**config.mk**
```make
export PLATFORM = ihp-sg13g2
export DESIGN_NAME = wb_arbiter_rr
export DESIGN_NICKNAME = d
export VERILOG_FILES = /design/src/rtl/wb_arb_pkg.sv /design/src/rtl/wb_rr_pick.sv /design/src/rtl/wb_arbiter_rr.sv
export SDC_FILE = /design/constraint.sdc
export NUM_CORES = 1
export LEC_CHECK = 0
export ABC_CLOCK_PERIOD_IN_PS = 2000
export BUFFER_PORTS_ARGS = -buffer_cell sg13g2_buf_2
export CORE_AREA = 20 20 83 86
export CTS_CLUSTER_DIAMETER = 80
export DETAILED_ROUTE_END_ITERATION = 8
export DIE_AREA = 0 0 103 106
export GPL_ROUTABILITY_DRIVEN = 0
export PLACE_DENSITY = 0.3
export SYNTH_ARGS = -nofsm -noshare
export SYNTH_HDL_FRONTEND = slang
export SYNTH_HIERARCHICAL = 1
export SYNTH_SLANG_ARGS = --single-unit
```
**constraint.sdc**
```tcl
create_clock -name clk -period 2 [get_ports clk]
set_input_delay 0.2 -clock clk [delete_from_list [all_inputs] [get_ports clk]]
set_output_delay 0.2 -clock clk [all_outputs]
set_load 0.03 [all_outputs]
```
**src/rtl/wb_arb_pkg.sv**
```systemverilog
// Shared types and helpers for the round-robin Wishbone arbiter.
package wb_arb_pkg;

   typedef enum logic {
      IDLE  = 1'b0,
      GRANT = 1'b1
   } arb_state_t;

   // Width of a binary index into n masters; never less than one bit.
   function automatic int idx_width(input int n);
      return (n > 1) ? $clog2(n) : 1;
   endfunction

endpackage

```
**src/rtl/wb_rr_pick.sv**
```systemverilog
// Combinational round-robin picker: first requester after the last owner,
// searching upward with wrap-around.
module wb_rr_pick
   import wb_arb_pkg::*;
#(
   parameter int NUMM = 2,
   parameter int IW   = idx_width(NUMM)
) (
   input  logic [NUMM-1:0] req,
   input  logic [IW-1:0]   last,
   output logic            valid,
   output logic [IW-1:0]   sel
);

   logic [IW-1:0] cand_s;

   // Scan from the farthest candidate back to last+1 so the nearest requester wins.
   always_comb begin
      valid  = 1'b0;
      sel    = '0;
      cand_s = '0;
      for (int i = NUMM; i >= 1; i--) begin
         cand_s = IW'((int'(last) + i) % NUMM);
         sel    = req[cand_s] ? cand_s : sel;
         valid  = valid | req[cand_s];
      end
   end

endmodule

```
**src/rtl/wb_arbiter_rr.sv**
```systemverilog
// Round-robin Wishbone arbiter with bus lock for the whole owner cycle.
// Optional hung-slave watchdog enabled by defining WB_ARB_TIMEOUT_EN.
module wb_arbiter_rr
   import wb_arb_pkg::*;
#(
   parameter int NUMM    = 2,
   parameter int TIMEOUT = 255,
   parameter int IW      = idx_width(NUMM)
) (
   input  logic            clk,
   input  logic            rst,
   input  logic [NUMM-1:0] cyc_i,
   input  logic [NUMM-1:0] stb_i,
   input  logic            ack_i,
   input  logic            err_i,
   output logic [NUMM-1:0] gnt_o,
   output logic [IW-1:0]   gnt_idx_o,
   output logic            busy_o,
   output logic            to_err_o
);

   localparam logic [NUMM-1:0] GNT_ONE   = {{(NUMM-1){1'b0}}, 1'b1};
   localparam logic [IW-1:0]   LAST_INIT = IW'(NUMM-1);

   arb_state_t      state_r, state_s;
   logic [NUMM-1:0] gnt_r, gnt_s;
   logic [IW-1:0]   idx_r, idx_s;
   logic [IW-1:0]   last_r, last_s;
   logic            busy_r;
   logic            pick_valid_s;
   logic [IW-1:0]   pick_sel_s;
   logic            owner_cyc_s;

   wb_rr_pick #(
      .NUMM (NUMM),
      .IW   (IW)
   ) u_pick (
      .req   (cyc_i),
      .last  (last_r),
      .valid (pick_valid_s),
      .sel   (pick_sel_s)
   );

   assign owner_cyc_s = cyc_i[idx_r];

   // Next-state logic: hold while the owner keeps cyc, else hand over or idle.
   always_comb begin
      state_s = state_r;
      gnt_s   = gnt_r;
      idx_s   = idx_r;
      last_s  = last_r;
      case (state_r)
         IDLE: begin
            if (pick_valid_s) begin
               state_s = GRANT;
               gnt_s   = GNT_ONE << pick_sel_s;
               idx_s   = pick_sel_s;
               last_s  = pick_sel_s;
            end else begin
               gnt_s   = '0;
            end
         end
         GRANT: begin
            if (owner_cyc_s) begin
               gnt_s   = gnt_r;
            end else if (pick_valid_s) begin
               gnt_s   = GNT_ONE << pick_sel_s;
               idx_s   = pick_sel_s;
               last_s  = pick_sel_s;
            end else begin
               state_s = IDLE;
               gnt_s   = '0;
            end
         end
         default: begin
            state_s = IDLE;
            gnt_s   = '0;
         end
      endcase
   end

   // State and registered outputs.
   always_ff @(posedge clk or posedge rst) begin
      if (rst) begin
         state_r <= IDLE;
         gnt_r   <= '0;
         idx_r   <= '0;
         last_r  <= LAST_INIT;
         busy_r  <= 1'b0;
      end else begin
         state_r <= state_s;
         gnt_r   <= gnt_s;
         idx_r   <= idx_s;
         last_r  <= last_s;
         busy_r  <= (state_s == GRANT);
      end
   end

   assign gnt_o     = gnt_r;
   assign gnt_idx_o = idx_r;
   assign busy_o    = busy_r;

`ifdef WB_ARB_TIMEOUT_EN
   localparam int TW = $clog2(TIMEOUT + 1);

   logic [TW-1:0] wd_cnt_r;
   logic          wd_stall_s;
   logic          wd_fire_s;
   logic          to_err_r;

   assign wd_stall_s = (state_r == GRANT) && (gnt_s == gnt_r) && owner_cyc_s
                       && stb_i[idx_r] && !ack_i && !err_i;
   assign wd_fire_s  = wd_stall_s && (wd_cnt_r == TW'(TIMEOUT - 1));

   // Stall counter; fires a single-cycle error when the owner's strobe goes unanswered.
   always_ff @(posedge clk or posedge rst) begin
      if (rst) begin
         wd_cnt_r <= '0;
         to_err_r <= 1'b0;
      end else begin
         wd_cnt_r <= (wd_stall_s && !wd_fire_s) ? (wd_cnt_r + TW'(1)) : '0;
         to_err_r <= wd_fire_s;
      end
   end

   assign to_err_o = to_err_r;
`else
   logic unused_s;
   assign unused_s = ^{stb_i, ack_i, err_i};
   assign to_err_o = 1'b0;
`endif

endmodule
```
==> results of run 1 <==
[where the power goes]
group | internal [uW] | switching [uW]
clock network | 31.0 | 27.7
registers | 161 | 9.91
logic | 28.4 | 35.8
total | 221 | 73.4
[cell type report]
| class | instances | area, um^2 | share of cell area [%] |
|---|---|---|---|
| Sequential cell | 5 | 245 | 44.3 |
| Multi-Input combinational cell | 15 | 178 | 32.1 |
| Timing Repair Buffer | 7 | 63.5 | 11.5 |
| Clock buffer | 3 | 27.2 | 4.92 |
| Inverter | 5 | 27.2 | 4.92 |
| Tie cell | 1 | 7.26 | 1.31 |
| Clock inverter | 1 | 5.44 | 0.984 |
[routing by layer]
metal | vias to the layer above | part of all wire [%] | global-route usage [%]
Metal1 | 109 | - | -
Metal2 | 89 | 34 | 2.07
Metal3 | 0 | 66 | 3.16
Metal4 | 0 | 0 | 0
Metal5 | - | 0 | 0
[metrics by stage]
step,cells,setup WS (ns),hold slack (ns)
after CTS,37,1.18,0.325
after floorplan,27,1.12,0.299
after global routing,37,1.15,0.342
final,37,1.17,0.321
after detailed placement,33,1.17,0.313
after global placement,33,1.16,0.309
[worst register-to-register path, stage by stage (launching register included)]
cell	delay [ns]
dfrbpq_1	0.22
mux2_2	0.22
a21oi_2	0.10
mux2_1	0.17
[cells by family (layout without fill, tap and decap cells)]
| group | after synthesis | after routing | synth area share [%] |
|---|---|---|---|
| and+or+nand+nor | 5 | 5 | 10.9 |
| AOI/OAI and AO/OA | 8 | 8 | 19.1 |
| other | 1 | 1 | 1.56 |
| DFF | 5 | 5 | 52.7 |
| muxes | 2 | 2 | 8.20 |
| buffers and inverters | 6 | 16 | 7.42 |
[state kept, by name, summed over array words and instances (netlist names)]
register / cells
gnt_idx_o: 1
last_r: 1
gnt_o: 2
busy_o: 1
[Yosys cell counts]
cell type / count / share of area (%)
a21o_1: 3 / 8.2
a21oi_1: 2 / 3.9
a21oi_2: 1 / 3.1
and2_1: 1 / 2.0
and3_1: 2 / 5.5
buf_1: 1 / 1.6
dfrbpq_1: 5 / 53
inv_1: 5 / 5.9
mux2_1: 1 / 3.9
mux2_2: 1 / 4.3
nand2_1: 1 / 1.6
o21ai_1: 2 / 3.9
or2_1: 1 / 2.0
tielo: 1 / 1.6
[cells in the final DEF, fill, tap and decap left out, drive strengths merged]
cell type	n
tielo	1
nand2	1
and2	1
a21oi	3
dfrbpq	5
buf	10
and3	2
or2	1
mux2	2
o21ai	2
inv	6
a21o	3
[worst paths after layout]
| check | endpoint | cells after the start | slack (ns) | from |
|---|---|---|---|---|
| min in group asynchronous | gnt_idx_o$_DFFE_PP0P_ | 2 | 0.36 | rst |
| worst max register to register | last_r$_DFFE_PP1P_ | 3 | 1.17 | gnt_idx_o$_DFFE_PP0P_ |
| worst min register to register | last_r$_DFFE_PP1P_ | 1 | 0.32 | last_r$_DFFE_PP1P_ |
| worst max-delay path | last_r$_DFFE_PP1P_ | 3 | 1.17 | gnt_idx_o$_DFFE_PP0P_ |
| max in group asynchronous | busy_o$_DFF_PP0_ | 2 | 1.62 | rst |
| worst min-delay path | last_r$_DFFE_PP1P_ | 1 | 0.32 | last_r$_DFFE_PP1P_ |
==> out/results.ini, run 1 <==
[global_route]
grt_first_pass_wirelength_um = 1350
grt_usage_pct = 1.36
grt-ovfl-total = 0
antenna_found_initial = 0
grt_max_degree = 8
first_global_vias = 226

[clock_network]
root_buffer = buf_2
htree_levels = 1
clk_latency_ns = 0.14
clock_path_buffers = 2
postCtsHoldBufs = 0
clkTransAtPathRegs_ns = 0.04
numCtsBuffers = 3
post_cts_resized = 0
cts_setup_buffers = 0
cts_tree = built
numClockSinks = 5

[synth]
yosysSeqAreaShare_pct = 52.7
yosys_warnings = 4
mappedNetlistArea_um2 = 464
syn-num-nets = 35
syn_avg_cell_area_um2 = 17.2
ys_ff_latch = 5
syn_inst = 27
yosysUniqueCellTypes = 14

[pwr]
finalPower_uw = 294
p_leak_uw = 0.201
ir_drop_mv = 1.92
cellPowerDensity_mw_per_mm2 = 532

[floorplan]
core.rowCount = 16
dieArea_mm2 = 0.0109
n_tap_cell = 0
coreArea_mm2 = 0.00377
initial_core_util_pct = 12.3
die-width_um = 103
die_h_um = 106
io_pins = 13

[layout]
diodes = 0
fillCellCount = 287
layout.nets = 46
final_area_um2 = 553
layout-drive-gt1-share_pct = 32.4
syn_to_final_growth_pct = 19.1
final_util_pct = 14.7

[critical_path]
crit_chain = mux2_2 -> a21oi_2 -> mux2_1
critPathArrivalTime_ns = 0.86
crit_required_ns = 2.03
timing_worst_setup_path_type = flip-flop to flip-flop
cp_top_family = multiplexers
slowest_stage = dfrbpq_1
worstPathBufferInverterCount = 0
crit_path_max_incr_delay_ns = 0.22
startpoint_type = flip-flop
worst_setup_path_end_kind = flip-flop
critical_path.max_fanout = 4

[routing]
ant_nets = 0
wl_metal4_um = 0
wl_per_cell_um = 24.1
finalWirelength_um = 892
drt-metal2-wl_um = 307
metal3_length_um = 585
drt_iter0_markers = 4
firstDrtPassIters = 2
drcViolationCount = 0
viasPerCell = 5.35
vias = 198

[timing]
fin_setup_tns_ns = 0
fmax_mhz = 1210
relSlewSlack_pct = 94.4
maxSlewViolCount = 0
hold_viol = 0
skew_ns = 0.00163
rsz0062_at_grt = no
tightest_slew_ns = 0.142
post-route-period-util_pct = 41.3
setup_viol = 0
finalCriticalPeriod_ns = 0.826
drv_fanout = 0

[place]
place_area_um2 = 521
port_buffers = 7
post-dp-hpwl_um = 725

[hold_path]
worstHoldPathType = flip-flop to flip-flop

[run]
maxCapViolCount = 0

[outcome]
status = completed

(Power assumes the default switching activity.)
==> run 2, diff against run 1 <==
- ABC_CLOCK_PERIOD_IN_PS: 2000 -> 800
- clock period: 2 -> 0.8 ns (I/O delays scaled with it)
==> run 2 against run 1 <==
Sequential power is 150% higher. Die area stayed put. Core utilization is 0.43 points higher. Critical endpoint unchanged. Cell count is 5.4% higher. Sequential share of layout area is 0.95 points lower. Clock skew is 0.0041 ns higher. Critical path type unchanged. Clock power is 140% higher. Via count is 2.5% lower. Clock-buffer cell count stayed put. Worst hold slack worse by 0.10 ns.
==> out/results.ini, run 2 (synthesized netlist as in run 1, its figures left out) <==
[clock_network]
htree_levels = 1  ; unchanged
clock_path_buffers = 2  ; unchanged
postCtsHoldBufs = 0  ; unchanged
post_cts_resized = 0  ; unchanged
cts_tree = built
numCtsBuffers = 3  ; unchanged
numClockSinks = 5  ; unchanged
clk_latency_ns = 0.14  ; about the same
clkTransAtPathRegs_ns = 0.04  ; about the same
cts_setup_buffers = 0  ; unchanged
root_buffer = buf_2

[global_route]
grt_max_degree = 8  ; unchanged
first_global_vias = 228  ; +0.88%
antenna_found_initial = 0  ; unchanged
grt-ovfl-total = 0  ; unchanged
grt_usage_pct = 1.36  ; unchanged
grt_first_pass_wirelength_um = 1390  ; +2.7%

[routing]
vias = 193  ; -2.5%
viasPerCell = 4.95  ; -7.5%
wl_per_cell_um = 24.3  ; +0.93%
metal3_length_um = 587  ; +0.34%
drcViolationCount = 0  ; unchanged
drt_iter0_markers = 14  ; +10
finalWirelength_um = 949  ; +6.4%
wl_metal4_um = 0  ; unchanged
drt-metal2-wl_um = 362  ; +18%
ant_nets = 0  ; unchanged
firstDrtPassIters = 2  ; unchanged

[timing]
setup_viol = 0  ; unchanged
finalCriticalPeriod_ns = 0.763  ; -0.0627 ns
fin_ws_ns = 0.0371  ; -1.14 ns
hold_viol = 0  ; unchanged
maxSlewViolCount = 0  ; unchanged
hold-worst-slack_ns = 0.218  ; -0.103 ns
fmax_mhz = 1310  ; +8.2%
skew_ns = 0.00571  ; +0.00408 ns
tightest_slew_ns = 0.155  ; +0.0137 ns
drv_fanout = 0  ; unchanged
post-route-period-util_pct = 95.4  ; +54 points
rsz0062_at_grt = no
relSlewSlack_pct = 93.8  ; -0.55 points

[place]
port_buffers = 7  ; unchanged
dp_cells = 35  ; +6.1%
post-dp-hpwl_um = 770  ; +6.2%
dp_slack_ns = 0.0286  ; -1.14 ns

[layout]
syn_to_final_growth_pct = 22.7
fillCellCount = 284  ; -1.0%
final_cell_mix = 10 x buf_2, 6 x inv_1, 4 x dfrbpq_1
multi_input_area_um2 = 178  ; unchanged
seq_area_um2 = 247  ; +0.74%
layout-drive-gt1-share_pct = 33.3  ; +0.90 points
final_common_cell = buf_2
diodes = 0  ; unchanged
layout.nets = 48  ; +4.3%
fin_cells = 39  ; +5.4%
largest_reg_flops = 2  ; unchanged

[critical_path]
worst_setup_path_end_kind = flip-flop
timing_worst_setup_path_type = flip-flop to flip-flop
startpoint_type = flip-flop
critical_path.max_fanout = 3  ; -1
crit_required_ns = 0.83  ; -1.20 ns
critPathArrivalTime_ns = 0.80  ; -0.06 ns

[floorplan]
die_h_um = 106  ; unchanged
die-width_um = 103  ; unchanged
initial_core_util_pct = 12.3  ; unchanged
n_tap_cell = 0  ; unchanged
coreArea_mm2 = 0.00377  ; unchanged
core.rowCount = 16  ; unchanged
io_pins = 13  ; unchanged
dieArea_mm2 = 0.0109  ; unchanged

[pwr]
p_leak_uw = 0.201  ; about the same
ir_drop_mv = 4.40  ; +130%
cellPowerDensity_mw_per_mm2 = 1310  ; +150%

[hold_path]
worstHoldPathType = primary input to flip-flop

[outcome]
status = completed

[run]
maxCapViolCount = 0  ; unchanged

run 2: final timing paths:
check / start / end / slack (ns) / depth (start not counted)
setup / recovery: gnt_idx_o$_DFFE_PP0P_ / last_r$_DFFE_PP1P_ / 0.04 / 3
hold reg to reg: last_r$_DFFE_PP1P_ / last_r$_DFFE_PP1P_ / 0.32 / 1
hold / removal: cyc_i[1] / gnt_o[1]$_DFFE_PP0P_ / 0.22 / 4
min in group asynchronous: rst / gnt_o[1]$_DFFE_PP0P_ / 0.25 / 2
max in group asynchronous: rst / busy_o$_DFF_PP0_ / 0.52 / 2
setup reg to reg: gnt_idx_o$_DFFE_PP0P_ / last_r$_DFFE_PP1P_ / 0.04 / 3
run 2: per-stage QoR:
step,setup TNS (ns),util (%),total power [uW],area (um^2)
4_1_cts,0,15.1,754,570
2_1_floorplan,-0.0142,-,542,466
3_3_place_gp,0,14.2,609,537
6_report,0,15.1,745,570
3_5_place_dp,0,14.2,607,537
5_1_grt,0,15.1,785,570
run 2: power breakdown:
group / switching, uW / internal, uW
registers: 19.7 / 406
logic: 98.8 / 77.4
clock network: 65.4 / 77.3
total: 184 / 561
run 2: worst max-delay path, stage by stage, from the launching register on:
cell	delay [ns]
dfrbpq_2	0.19
mux2_2	0.19
a21oi_2	0.10
mux2_1	0.17
run 2: final cells by class:
cell class / count / area share [%]
tie: 1 / 1.27
timing repair buffer: 9 / 13.7
clock inverter: 1 / 0.955
multi-input combinational: 15 / 31.2
inverter: 5 / 4.78
sequential: 5 / 43.3
clock buffer: 3 / 4.78
run 2: per-layer routing:
| layer | vias to the layer above | track usage, % | part of all wire (%) |
|---|---|---|---|
| Metal5 | - | 0 | 0 |
| Metal4 | 0 | 0 | 0 |
| Metal3 | 0 | 3.23 | 62 |
| Metal2 | 79 | 1.98 | 38 |
| Metal1 | 114 | - | - |
==> run 3, diff against run 2 <==
- BUFFER_PORTS_ARGS: -buffer_cell sg13g2_buf_2 -> -buffer_cell sg13g2_buf_1
==> run 3 against run 2 <==
Clock skew decreased by 0.0046 ns. Global-route usage barely moved. Sequential power about the same. First-iteration DRC count fell by 29%. Non-clock buffer count is 1 higher. Clock-buffer cell count unchanged. Fmax down 1.4%. Die area unchanged. Cell count increased by 2.6%. Via count increased by 15%. Power shrank 1.0%. Cell area fell by 0.96%. Critical path type unchanged. Largest cell class unchanged. Largest power group unchanged.
==> out/results.ini, run 3 (synthesized netlist as in run 1, its figures left out) <==
[outcome]
status = completed

[routing]
drt_iter0_markers = 10  ; -4
wl_per_cell_um = 22.7  ; -6.7%
vias = 222  ; +15%
ant_nets = 0  ; unchanged
firstDrtPassIters = 2  ; unchanged
wl_metal4_um = 0  ; unchanged
drcViolationCount = 0  ; unchanged
viasPerCell = 5.55  ; +12%
drt-metal2-wl_um = 269  ; -26%
finalWirelength_um = 908  ; -4.3%
metal3_length_um = 639  ; +8.9%

[critical_path]
cp_top_family = flip-flops
r2r_cells = 4  ; +1
timing.rr.start = gnt_idx_o$_DFFE_PP0P_
startpoint_type = flip-flop
crit_path_max_incr_delay_ns = 0.19  ; about the same
crit_required_ns = 0.83  ; about the same
worstReg2RegEnd = gnt_o[1]$_DFFE_PP0P_
critical_path.max_fanout = 3  ; unchanged
worst_setup_path_end_kind = flip-flop
worstPathBufferInverterCount = 1  ; +1
timing_worst_setup_path_type = flip-flop to flip-flop
slowest_stage = dfrbpq_2
r2r_slack_ns = 0.03  ; about the same
crit_chain = mux2_2 -> buf_1 -> and3_1 -> a21o_1
critPathArrivalTime_ns = 0.80  ; about the same

[timing]
relSlewSlack_pct = 93.9  ; +0.10 points
fmax_mhz = 1290  ; -1.4%
post-route-period-util_pct = 96.7  ; +1.3 points
rsz0062_at_grt = no
hold_viol = 0  ; unchanged
maxSlewViolCount = 0  ; unchanged
tightest_slew_ns = 0.153  ; -0.00249 ns
drv_fanout = 0  ; unchanged
setup_viol = 0  ; unchanged
finalCriticalPeriod_ns = 0.774  ; +0.0108 ns
skew_ns = 0.00115  ; -0.00456 ns

[hold_path]
hold_path.startpoint = cyc_i[1]
hold_end = gnt_o[1]$_DFFE_PP0P_
whs_path_depth = 4  ; unchanged
worstHoldPathType = primary input to flip-flop

[floorplan]
dieArea_mm2 = 0.0109  ; unchanged
coreArea_mm2 = 0.00377  ; unchanged
initial_core_util_pct = 12.3  ; unchanged
io_pins = 13  ; unchanged
die_h_um = 106  ; unchanged
n_tap_cell = 0  ; unchanged
core.rowCount = 16  ; unchanged
die-width_um = 103  ; unchanged

[place]
post-dp-hpwl_um = 735  ; -4.6%
port_buffers = 7  ; unchanged
place_area_um2 = 532  ; -1.0%

[layout]
layout.nets = 49  ; +2.1%
final_area_um2 = 564  ; -0.96%
syn_to_final_growth_pct = 21.5
largest_reg_flops = 2  ; unchanged
final_cell_mix = 10 x buf_1, 6 x inv_1, 4 x dfrbpq_1
layout-drive-gt1-share_pct = 15.0  ; -18 points
final_util_pct = 15.0  ; -0.14 points
diodes = 0  ; unchanged
final_common_cell = buf_1

[clock_network]
numCtsBuffers = 3  ; unchanged
cts_setup_buffers = 0  ; unchanged
clock_path_buffers = 2  ; unchanged
root_buffer = buf_2
numClockSinks = 5  ; unchanged
postCtsHoldBufs = 0  ; unchanged
post_cts_resized = 0  ; unchanged
htree_levels = 1  ; unchanged
clk_latency_ns = 0.14  ; about the same
clkTransAtPathRegs_ns = 0.04  ; about the same
cts_tree = built

[global_route]
grt_max_degree = 8  ; unchanged
grt_first_pass_wirelength_um = 1460  ; +5.2%
antenna_found_initial = 0  ; unchanged
grt-ovfl-total = 0  ; unchanged
grt_usage_pct = 1.39  ; +0.029 points
first_global_vias = 267  ; +17%

[run]
maxCapViolCount = 0  ; unchanged

[pwr]
cellPowerDensity_mw_per_mm2 = 1310  ; about the same
ir_drop_mv = 4.20  ; -4.5%
p_leak_uw = 0.201  ; -0.19%

run 3: worst max path at each step:
stage / startpoint / end / cells past startpoint
2_1_floorplan: gnt_idx_o$_DFFE_PP0P_ / last_r$_DFFE_PP1P_ / 3
3_3_place_gp: gnt_idx_o$_DFFE_PP0P_ / gnt_o[0]$_DFFE_PP0P_ / 4
3_5_place_dp: gnt_idx_o$_DFFE_PP0P_ / last_r$_DFFE_PP1P_ / 3
4_1_cts: gnt_idx_o$_DFFE_PP0P_ / gnt_o[1]$_DFFE_PP0P_ / 4
5_1_grt: gnt_idx_o$_DFFE_PP0P_ / gnt_o[1]$_DFFE_PP0P_ / 4
6_report: gnt_idx_o$_DFFE_PP0P_ / gnt_o[1]$_DFFE_PP0P_ / 4
run 3: metal layers:
metal | up-vias | GRT usage (%) | share of wire [%]
Metal3 | 0 | 3.42 | 70
Metal4 | 0 | 0 | 0
Metal2 | 107 | 1.84 | 30
Metal1 | 115 | - | -
Metal5 | - | 0 | 0
run 3: per-stage QoR:
stage	instances	setup TNS, ns	power (uW)	worst slack, ns	hold WS (ns)
floorplan	27	-0.0142	542	-0.0142	0.266
global placement	36	0	600	0.0323	0.310
detailed placement	36	0	595	0.0457	0.313
CTS	40	0	746	0.0282	0.226
global route	40	0	775	0.0112	0.243
finish	40	0	737	0.0263	0.238
run 3: area by class of cell:
class	instances	area, um^2
sequential	5	247
multi-input combinational	15	178
clock buffer	3	27.2
timing repair buffer	10	72.6
inverter	5	27.2
fill	288	3210
tie	1	7.26
clock inverter	1	5.44
run 3: power breakdown:
group / internal, uW / switching [uW] / total (uW)
Clock: 77.3 / 67.3 / 145
Combinational: 68.3 / 99.4 / 168
Sequential: 406 / 18.6 / 425
run 3: worst min-delay path, cell delays in order:
cell and delay [ns]:
buf_1 0.08, inv_1 0.04, a21oi_1 0.04, a21o_1 0.11
